### src/rtl/present80_pkg.sv
// Shared PRESENT-80 tables, permutation/key-step helpers and FSM encoding.
// Vectors are held as logic [N-1:0] with the MSB at the top; that is the same value as [0:N-1] with bit 0 = MSB.
package present80_pkg;

   localparam int NR_DEFAULT = 31;

   localparam logic [1:0] ST_IDLE = 2'd0;
   localparam logic [1:0] ST_KEYS = 2'd1;
   localparam logic [1:0] ST_DEC  = 2'd2;
   localparam logic [1:0] ST_FIN  = 2'd3;

   // Entry for input 0 sits in the top nibble.
   localparam logic [63:0] SBOX_TBL     = 64'hC56B90AD3EF84712;
   localparam logic [63:0] INV_SBOX_TBL = 64'h5EF8C12DB463079A;

   function automatic logic [3:0] sbox(input logic [3:0] x);
      logic [5:0] sh;
      sh = {~x, 2'b00};
      return SBOX_TBL[sh +: 4];
   endfunction

   function automatic logic [3:0] inv_sbox(input logic [3:0] x);
      logic [5:0] sh;
      sh = {~x, 2'b00};
      return INV_SBOX_TBL[sh +: 4];
   endfunction

   function automatic logic [63:0] inv_s_layer(input logic [63:0] x);
      logic [63:0] o;
      for (int n = 0; n < 16; n++) o[4*n +: 4] = inv_sbox(x[4*n +: 4]);
      return o;
   endfunction

   // Bit i moves to position 16*i mod 63; bit 63 stays put.
   function automatic logic [63:0] p_layer(input logic [63:0] x);
      logic [63:0] o;
      for (int i = 0; i < 63; i++) o[(16*i) % 63] = x[i];
      o[63] = x[63];
      return o;
   endfunction

   function automatic logic [63:0] inv_p_layer(input logic [63:0] x);
      logic [63:0] o;
      for (int j = 0; j < 63; j++) o[j] = x[(16*j) % 63];
      o[63] = x[63];
      return o;
   endfunction

   function automatic logic [79:0] key_fwd(input logic [79:0] k, input logic [4:0] i);
      logic [79:0] r;
      r = {k[18:0], k[79:19]};
      r[79:76] = sbox(r[79:76]);
      r[19:15] = r[19:15] ^ i;
      return r;
   endfunction

   // Exact undo of key_fwd: xor, inverse S-box, then rotate right by 61.
   function automatic logic [79:0] key_inv(input logic [79:0] k, input logic [4:0] i);
      logic [79:0] r;
      r = k;
      r[19:15] = r[19:15] ^ i;
      r[79:76] = inv_sbox(r[79:76]);
      return {r[60:0], r[79:61]};
   endfunction

endpackage

### src/rtl/present80_ksched.sv
// 80-bit PRESENT key register stepping forwards or backwards by round index.
module present80_ksched
   import present80_pkg::*;
(
   input  logic        ck,
   input  logic        rst,
   input  logic        ld,
   input  logic        fwd,
   input  logic        inv,
   input  logic [4:0]  rnd,
   input  logic [79:0] key,
   output logic [63:0] rk
);

   logic [79:0] kr_d, kr_q;

   always_comb begin
      kr_d = kr_q;
      if (ld)       kr_d = key;
      else if (fwd) kr_d = key_fwd(kr_q, rnd);
      else if (inv) kr_d = key_inv(kr_q, rnd);
   end

   always_ff @(posedge ck) begin
      if (rst) kr_q <= '0;
      else     kr_q <= kr_d;
   end

   assign rk = kr_q[79:16];

endmodule

### src/rtl/present80_dec.sv
// Iterative PRESENT-80 decryption: forward key walk to K(NR+1), then NR inverse rounds.
module present80_dec
   import present80_pkg::*;
#(
   parameter int NR = NR_DEFAULT
) (
   input  logic        ck,
   input  logic        rst,
   input  logic        sta,
   input  logic [63:0] inp,
   input  logic [79:0] key,
   output logic [63:0] out,
   output logic        rdy,
   output logic        bsy
);

   localparam logic [4:0] NR5 = 5'(NR);

   logic [1:0]  fsm_d, fsm_q;
   logic [4:0]  cnt_d, cnt_q;
   logic [63:0] st_d, st_q;
   logic [63:0] out_d, out_q;
   logic        rdy_d, rdy_q;
   logic        bsy_d, bsy_q;
   logic [63:0] rk;

   present80_ksched u_ksched (
      .ck  (ck),
      .rst (rst),
      .ld  (sta),
      .fwd (fsm_q == ST_KEYS),
      .inv (fsm_q == ST_DEC),
      .rnd (cnt_q),
      .key (key),
      .rk  (rk)
   );

   always_comb begin
      fsm_d = fsm_q;
      cnt_d = cnt_q;
      st_d  = st_q;
      out_d = out_q;
      rdy_d = rdy_q;
      bsy_d = bsy_q;
      // A start restarts from any state; out keeps the previous result.
      if (sta) begin
         st_d  = inp;
         cnt_d = 5'd1;
         rdy_d = 1'b0;
         bsy_d = 1'b1;
         fsm_d = ST_KEYS;
      end else begin
         case (fsm_q)
            ST_KEYS: begin
               if (cnt_q == NR5) fsm_d = ST_DEC;
               else              cnt_d = cnt_q + 5'd1;
            end
            ST_DEC: begin
               st_d = inv_s_layer(inv_p_layer(st_q ^ rk));
               if (cnt_q == 5'd1) fsm_d = ST_FIN;
               else               cnt_d = cnt_q - 5'd1;
            end
            ST_FIN: begin
               out_d = st_q ^ rk;
               rdy_d = 1'b1;
               bsy_d = 1'b0;
               fsm_d = ST_IDLE;
            end
            default: ;
         endcase
      end
   end

   always_ff @(posedge ck) begin
      if (rst) begin
         fsm_q <= ST_IDLE;
         cnt_q <= '0;
         st_q  <= '0;
         out_q <= '0;
         rdy_q <= 1'b0;
         bsy_q <= 1'b0;
      end else begin
         fsm_q <= fsm_d;
         cnt_q <= cnt_d;
         st_q  <= st_d;
         out_q <= out_d;
         rdy_q <= rdy_d;
         bsy_q <= bsy_d;
      end
   end

   assign out = out_q;
   assign rdy = rdy_q;
   assign bsy = bsy_q;

endmodule

### config.mk
export PLATFORM = asap7
export DESIGN_NAME = present80_dec
export DESIGN_NICKNAME = d
export VERILOG_FILES = /design/src/rtl/present80_pkg.sv /design/src/rtl/present80_ksched.sv /design/src/rtl/present80_dec.sv
export SDC_FILE = /design/constraint.sdc
export NUM_CORES = 1
export LEC_CHECK = 0
export BUFFER_PORTS_ARGS = -buffer_cell BUFx3_ASAP7_75t_R
export CAP_MARGIN = 20
export CORE_ASPECT_RATIO = 2
export CORE_MARGIN = 1
export CORE_UTILIZATION = 31
export CORNER = TC
export DETAILED_ROUTE_END_ITERATION = 10
export SETUP_SLACK_MARGIN = 50.0
export SYNTH_ARGS = -nofsm -noshare
export SYNTH_HDL_FRONTEND = slang
export SYNTH_SLANG_ARGS = --single-unit
### constraint.sdc
# times in ps, capacitances in fF
create_clock -name ck -period 324 [get_ports ck]
set_input_delay 0 -clock ck [delete_from_list [all_inputs] [get_ports ck]]
set_output_delay 0 -clock ck [all_outputs]
set_load 0.5 [all_outputs]
Word level (Yosys, flattened, before mapping)
Index checks and enable logic that the tools add are counted.

storage, ports and cells
  output and inout bits = 66
  register bits = 217
  bits in writable memories = 0
  bits in latches = 0
  logic and storage cells = 91
  input bits = 147
  memory bits (read-only) = 0
  memories kept = 0

operators by class
  $add $sub $neg = 2
  div/mod/pow operators = 0
  reductions and logical operators = 12
  eq/ne operators = 13
  muxes and demuxes = 15
  bitwise gates (word level) = 22
  shifts and indexed selects = 18
  magnitude comparators = 0
  multiply operators = 0

operators by type and width
  operator                                                     number
  variable part select 64 x 7 -> 4 bit (first input constant)  18
  two-way mux 80 bit                                           3
  two-way mux 64 bit                                           2
  inverter 4 bit                                               18
  XOR 64 bit                                                   1
  != test 3 bit (second input constant)                        4
  AND reduction 3 bit                                          4
  two-way mux 5 bit                                            2
  one-hot mux 5 bit (2 select lines)                           1
  XOR 5 bit                                                    2
  != test 2 bit (second input constant)                        4
  one-hot mux 2 bit (3 select lines)                           1
  nonzero test 2 bit                                           3
  nonzero test 3 bit                                           2
  adder 5 x 1 -> 5 bit (second input constant)                 1
  equality test 5 x 1 -> 1 bit (second input constant)         1
  equality test 5 bit (second input constant)                  1
  subtractor 5 x 1 -> 5 bit (second input constant)            1
  equality test 2 bit (second input constant)                  2
  two-way mux 1 bit                                            4
  two-way mux 2 bit                                            2
  nonzero test 4 bit                                           1
  equality test 2 x 1 -> 1 bit (second input constant)         1
  AND reduction 2 bit                                          1
  2 further kinds                                              2

Longest topological paths before layout
Gate-level depths: netlist (run 1).

  depth in word-level cells = 5
  depth in mapped cells = 8
  mapped depth without buffers = 5

Cells and area by module
Synthesis (run 1) repeated with hierarchy kept, for this count alone.

second synthesis, totals
  cells, all modules = 1,810
  area total of the unflattened synthesis = 223.890 sq um

by module, submodules not included
  module            area each (sq um)  cells an instance  times used  seq. area each (sq um)
  present80_dec     141.295            1,073              1           39.949
  present80_ksched  82.596             737                1           23.328

Worst setup path after synthesis (run 1)
OpenSTA, ideal clock, no wires.

  kind = reg2reg
  from = register fsm_q[0]
  to = register u_ksched.kr_q[51]
  stages on the path, launching flop included = 8
  arrival = 246.3 ps
  period minus slack after synthesis = 266.5 ps
  data required time = 303.9 ps
  library setup time = 20.1 ps
  path buffers = 3
  slack = 57.5 ps
  cell sequence = DFFHQNx1 XNOR2x2 AND2x2 BUFx6f BUFx12f BUFx12f AOI22x1 OA211x2

on the way
  cells in the longest elaborated chain, start to end = 3
  elaborated cells on any way between the ends = 5
  classes of those cells = eq/ne (2); mux (2); reduce/logical (1)

RTL lines
  element                       RTL line                text
  start: declaration            present80_dec.sv:19     logic [1:0] fsm_d, fsm_q;
  start signal: assignment      present80_dec.sv:83     fsm_q <= fsm_d;
  equality test 2 x 1 -> 1 bit  present80_dec.sv:31     .fwd (fsm_q == ST_KEYS),
  two-way mux 80 bit            present80_ksched.sv:20  else if (fwd) kr_d = key_fwd(kr_q, rnd);
  two-way mux 80 bit            present80_ksched.sv:19  if (ld) kr_d = key;
  end signal: assignment        present80_ksched.sv:26  else kr_q <= kr_d;
  end: declaration              present80_ksched.sv:15  logic [79:0] kr_d, kr_q;

Parallel ways exist; a longest one is shown, timed or not.
A chain may end at the register's enable or synchronous reset.

Worst setup path in the final report (run 1)
  from = register fsm_q[0]
  to = register st_q[51]

on the way
  cells in the longest elaborated chain, start to end = 2

RTL lines
  element                              RTL line             text
  equality test 2 bit                  present80_dec.sv:53  case (fsm_q)
  nonzero test 2 bit (no source line)  -
  end signal: assignment               present80_dec.sv:85  st_q <= st_d;
  end: declaration                     present80_dec.sv:21  logic [63:0] st_d, st_q;

Every way passes these cells.

==> results.toml, run 1 <==
[clock_network]
cts_buffers = 13
cts.sinks = 217
cts_buffer_depth = 3
h-tree-depth = 1
cts_root_buf = "BUFx8"
path_clk_slew_ps = 19
clk-insertion-delay-late_ps = 84
cts_tree = "done"

[timing]
tightest_slew_ps = 211
fin_crit_sh_pct = 84.9
fmax_ghz = 3.63
finalHoldViolCount = 0
timing.setup.tns_ps = 0
fin_crit_ps = 275
relSlewSlack_pct = 33.9
clock_skew_ps = 9.02
setup_viol = 0
drv_slew = 0
rsz0062_at_grt = "true"

[yosys]
syn_nets = 1723
synth_area_leaders = "DFFHQNx1 30%, OA211x2 10%, XNOR2x2 8.3%"
yosysWarnings = 1
ys_types = 42
avgSynthCellArea_um2 = 0.133
netlist_area_um2 = 210
yosysTopAreaCell = "DFFHQNx1"
syn_inst = 1576
async_flop_share_pct = 0
yosys.area.top_type_share_pct = 30.1
ys.flop_type = "DFFHQNx1"
yosysSeqAreaShare_pct = 30.1
synth_seq_cells = 217

[cells_and_area]
area_growth_pct = 31.9
fin_util_pct = 41.4
fillers = 3393
drive_gt1_share_pct = 63.1
n_antenna_cell = 0
nets = 2403
layout_commonest_cell = "BUFx2"
mostFrequentLayoutCells = "478 x BUFx2, 291 x BUFx3, 211 x DFFHQNx1, 183 x OA211x2, 108 x XNOR2x2"

[setup_path]
worst-path-max-fanout = 39
rr_endpoint = "st_q[51]"
cp-start-kind = "flip-flop"
r2r_cells = 7
crit_arrival_ps = 344
rr_startpoint = "fsm_q[0]"
crit_type = "reg -> reg"
reg2reg_slack_ps = 49
cp.required_ps = 393
endpoint_kind = "flip-flop"

[die]
num_io_pins = 213
core.rowCount = 135
die_h_um = 38.8
die_w_um = 20.4
die_area_um2 = 791
core_um2 = 669
start_util_pct = 31.4

[place]
portBuffers = 212
dp_hpwl_um = 5260
gp_congestion = 0.607

[min_path]
min_delay_path_depth = 5
holdPathEnd = "u_ksched.kr_q[52]"
hold_path.startpoint = "key[52]"
min_path_type = "in -> reg"

[global_routing]
overflow = 0
grt.total_usage_pct = 10.1
grt_pass1_wl_um = 9920
grt_max_degree = 82
grt_pass1_vias = 16558

[routing]
drc = 0
dr.pass1.iters = 4
drt_wl_total_um = 6900
ant_nets = 0
wl_per_cell_um = 2.73
first_iter_violations = 436
vias = 18351
viasPerCell = 7.25

[power]
p_leak_nw = 261
pwr_density_cell_nw_per_um2 = 8270
vdd_drop_max_mv = 3.12

[flow_run]
maxCapViolations = 0

[run_status]
outcome = "completed"
what timing repair did:
item / CTS / global route
cloned: 1 / 4
hold buffers: 408 / 69
resized for setup: 20 / 16
hold endpoints to repair: 150 / 46
setup buffers: 13 / 14
pin swaps: 13 / 12
setup endpoints to repair: 168 / 113
sequential cells by signal, summed over array words and instances (netlist names):
| signal | count |
|---|---|
| fsm_q | 2 |
| bsy | 1 |
| out | 64 |
| cnt_q | 5 |
| rdy | 1 |
| u_ksched.kr_q | 80 |
| st_q | 64 |
final cells by class:
cell class                 instances  area (µm²)  area share, %
tap                              270        7.87           2.84
timing repair buffer             790        64.6           23.3
clock buffer                      16        4.13           1.49
clock inverter                     5       0.467          0.169
multi-input combinational       1133         132           47.6
inverter                         101        4.56           1.65
sequential                       217        63.4           22.9
worst max-delay path, cell delays in order, from the launching register on:
cell	delay (ps)
DFFHQNx2	78
BUFx6f	29
NAND2x2	26
BUFx16f	37
AO22x1	26
BUFx2	18
AO32x1	23
BUFx2	19
logic make-up after synthesis:
logic type	share of synthesized area, %
XOR/XNOR	13.6
flip-flops	30.1
AO/OA/AOI/OAI	33.6
AND/OR/NAND/NOR	15.1
buffers and inverters	7.21
adder cells (fa/ha/maj)	0.375
cell usage after synthesis (45+ instances only):
| cell type | instances |
|---|---|
| NOR2x1 | 45 |
| DFFHQNx1 | 217 |
| OA21x2 | 73 |
| OR2x2 | 70 |
| XNOR2x2 | 108 |
| AO21x1 | 78 |
| XOR2x2 | 69 |
| OA211x2 | 183 |
| AND2x2 | 74 |
| AOI22x1 | 53 |
| AO22x1 | 77 |
| NAND2x1 | 86 |
| INVx1 | 98 |
| BUFx2 | 95 |
metal layers:
metal	up-vias	GRT usage (%)	part of all wire, %	wire length [µm]
M4	139	1.64	7.2	497
M7	-	0	0.058	4
M6	2	0	0	0
M3	998	22.5	53	3660
M5	2	3.03	4.2	289
M2	10221	21.5	35	2450
M1	6989	-	-	-
per-stage QoR:
stage / total power, mW / worst slack [ps] / cell area [µm²] / instances / hold WS [ps]
floorplan: 1.49 / 57.5 / 210 / 1576 / 6.92
global placement: 1.62 / 20.5 / 233 / 2002 / 25.0
detailed placement: 1.63 / 17.6 / 233 / 2002 / 25.8
CTS: 2.27 / 49.5 / 269 / 2445 / -19.0
global route: 2.34 / 41.0 / 277 / 2532 / 0.0521
finish: 2.29 / 48.8 / 277 / 2532 / 1.35
power breakdown:
group / switching [mW] / internal (mW) / total (mW)
registers: 0.0597 / 0.836 / 0.896
logic: 0.353 / 0.467 / 0.820
clock network: 0.299 / 0.275 / 0.574
worst max path at each step:
stage / slack, ps / cells after the start / endpoint / from
5_1_grt: 41 / 7 / st_q[51] / fsm_q[0]
4_1_cts: 49 / 6 / u_ksched.kr_q[70] / fsm_q[1]
3_5_place_dp: 18 / 5 / u_ksched.kr_q[52] / fsm_q[0]
6_report: 49 / 7 / st_q[51] / fsm_q[0]
3_3_place_gp: 20 / 5 / u_ksched.kr_q[53] / fsm_q[0]
2_1_floorplan: 58 / 7 / u_ksched.kr_q[51] / fsm_q[0]
Note: power is estimated with default switching activity, not from simulation.
==> run 2: changes to the inputs <==
==> constraint.sdc (replaced) <==
# times in ps, capacitances in fF
create_clock -name ck -period 220 [get_ports ck]
set_input_delay 0 -clock ck [delete_from_list [all_inputs] [get_ports ck]]
set_output_delay 0 -clock ck [all_outputs]
set_load 0.5 [all_outputs]
==> results.toml, run 2 (synthesis gave the netlist of run 1 again) <==
[power]
pwr_density_cell_nw_per_um2 = 11800
p_int_mw = 2.55
p_clk_share_pct = 23.7
swShare_pct = 30.3
vdd_drop_max_mv = 5.14
pwr-share-comb_pct = 40.8
seqPwrFrac_pct = 35.5
p_leak_nw = 318
p_sw_mw = 1.11

[timing]
relSlewSlack_pct = 56.8
drv_slew = 0
fin_crit_sh_pct = 120
rsz0062_at_grt = "true"
timing.setup.tns_ps = -7181
holdWs_ps = 1.79
fin_ws_ps = -44.1
setup_viol = 216
fin_crit_ps = 264
fmax_ghz = 3.79
tightest_slew_ps = 138
finalHoldViolCount = 0
clock_skew_ps = 7.84

[routing]
vias = 19609
dr.pass1.iters = 5
first_iter_violations = 380
viasPerCell = 6.95
wl_per_cell_um = 2.65
drc = 0
drt_wl_total_um = 7480
ant_nets = 0

[die]
num_io_pins = 213
core.rowCount = 135
core_um2 = 669
die_h_um = 38.8
start_util_pct = 31.4
die_area_um2 = 791
die_w_um = 20.4

[clock_network]
clk-insertion-delay-late_ps = 84
cts_buffer_depth = 3
h-tree-depth = 1
cts.sinks = 217
path_clk_slew_ps = 20
cts_root_buf = "BUFx8"
cts_tree = "done"
cts_buffers = 13

[setup_path]
endpoint_kind = "flip-flop"
cp.required_ps = 288
r2r_cells = 7
crit_arrival_ps = 332
worst-path-max-fanout = 10
cp-start-kind = "flip-flop"
crit_type = "reg -> reg"

[min_path]
min_delay_path_depth = 5
min_path_type = "in -> reg"

[flow_run]
maxCapViolations = 0

[run_status]
failed_checks = "negative setup slack"
outcome = "finished with violations"

[cells_and_area]
mostFrequentLayoutCells = "496 x BUFx3, 487 x BUFx2, 212 x DFFHQNx1, 183 x OA211x2, 108 x XNOR2x2"
largest_reg_flops = 80
area_growth_pct = 47.4
final_cell_area_um2 = 309
nets = 2692
n_antenna_cell = 0
max_flop_register = "u_ksched.kr_q"
drive_gt1_share_pct = 67.9
layout_commonest_cell = "BUFx3"

[global_routing]
grt_pass1_wl_um = 10600
grt_max_degree = 64
grt_pass1_vias = 18170
overflow = 0
grt.total_usage_pct = 10.9

[place]
placed_area_um2 = 259
portBuffers = 212
gp_congestion = 0.617
dp_hpwl_um = 5820
pre_cts_slack_ps = -47.6
==> run 2: repair_timing <==
item	CTS	global route
resized for setup	56	63
hold endpoints to repair	152	24
gates cloned	7	11
pin swaps	71	80
endpoints found under the setup margin	228	280
hold buffers	462	24
setup buffers	17	18
==> run 2: area by class of cell <==
type	count	area (µm²)
Fill cell	3505	360
Multi-Input combinational cell	1133	133
Timing Repair Buffer	1078	95.8
Sequential cell	217	63.4
Tap cell	270	7.87
Inverter	101	4.69
Clock buffer	17	4.48
Clock inverter	3	0.306
Timing Repair inverter	1	0.0875
==> run 2: through the flow <==
| stage | util (%) | power, mW | cells |
|---|---|---|---|
| 2_1_floorplan | - | 2.20 | 1576 |
| 3_3_place_gp | 38.7 | 2.62 | 2261 |
| 3_5_place_dp | 38.7 | 2.63 | 2261 |
| 4_1_cts | 45.2 | 3.64 | 2767 |
| 5_1_grt | 46.2 | 3.75 | 2820 |
| 6_report | 46.2 | 3.66 | 2820 |
==> run 2: power groups by stage <==
stage	registers [mW]	clock network (mW)	logic, mW
6_report	1.30	0.869	1.49
5_1_grt	1.30	0.904	1.54
4_1_cts	1.30	0.873	1.46
3_5_place_dp	1.34	0	1.29
3_3_place_gp	1.34	0	1.28
2_1_floorplan	1.34	0	0.865
==> run 2: worst max-delay path, stage by stage, from the launching register on <==
cell	delay, ps
DFFHQNx2	68
BUFx6f	26
XNOR2x2	33
BUFx6f	19
NAND2x2	14
BUFx6f	28
OAI22x1	20
OA21x2	31
==> run 2: metal layers <==
| layer | track usage [%] | wire length [µm] | vias to the layer above |
|---|---|---|---|
| M1 | - | - | 7567 |
| M2 | 21.9 | 2550 | 10811 |
| M3 | 24.6 | 3980 | 1046 |
| M4 | 1.66 | 501 | 177 |
| M5 | 4.29 | 438 | 4 |
| M6 | 0.00801 | 0 | 4 |
| M7 | 0.242 | 19 | - |
==> run 2: final timing paths <==
path / to / slack (ps) / from
min: st_q[9] / 2 / inp[9]
min reg2reg: rdy / 69 / rdy
max reg2reg: u_ksched.kr_q[75] / -44 / fsm_q[0]
max: u_ksched.kr_q[75] / -44 / fsm_q[0]
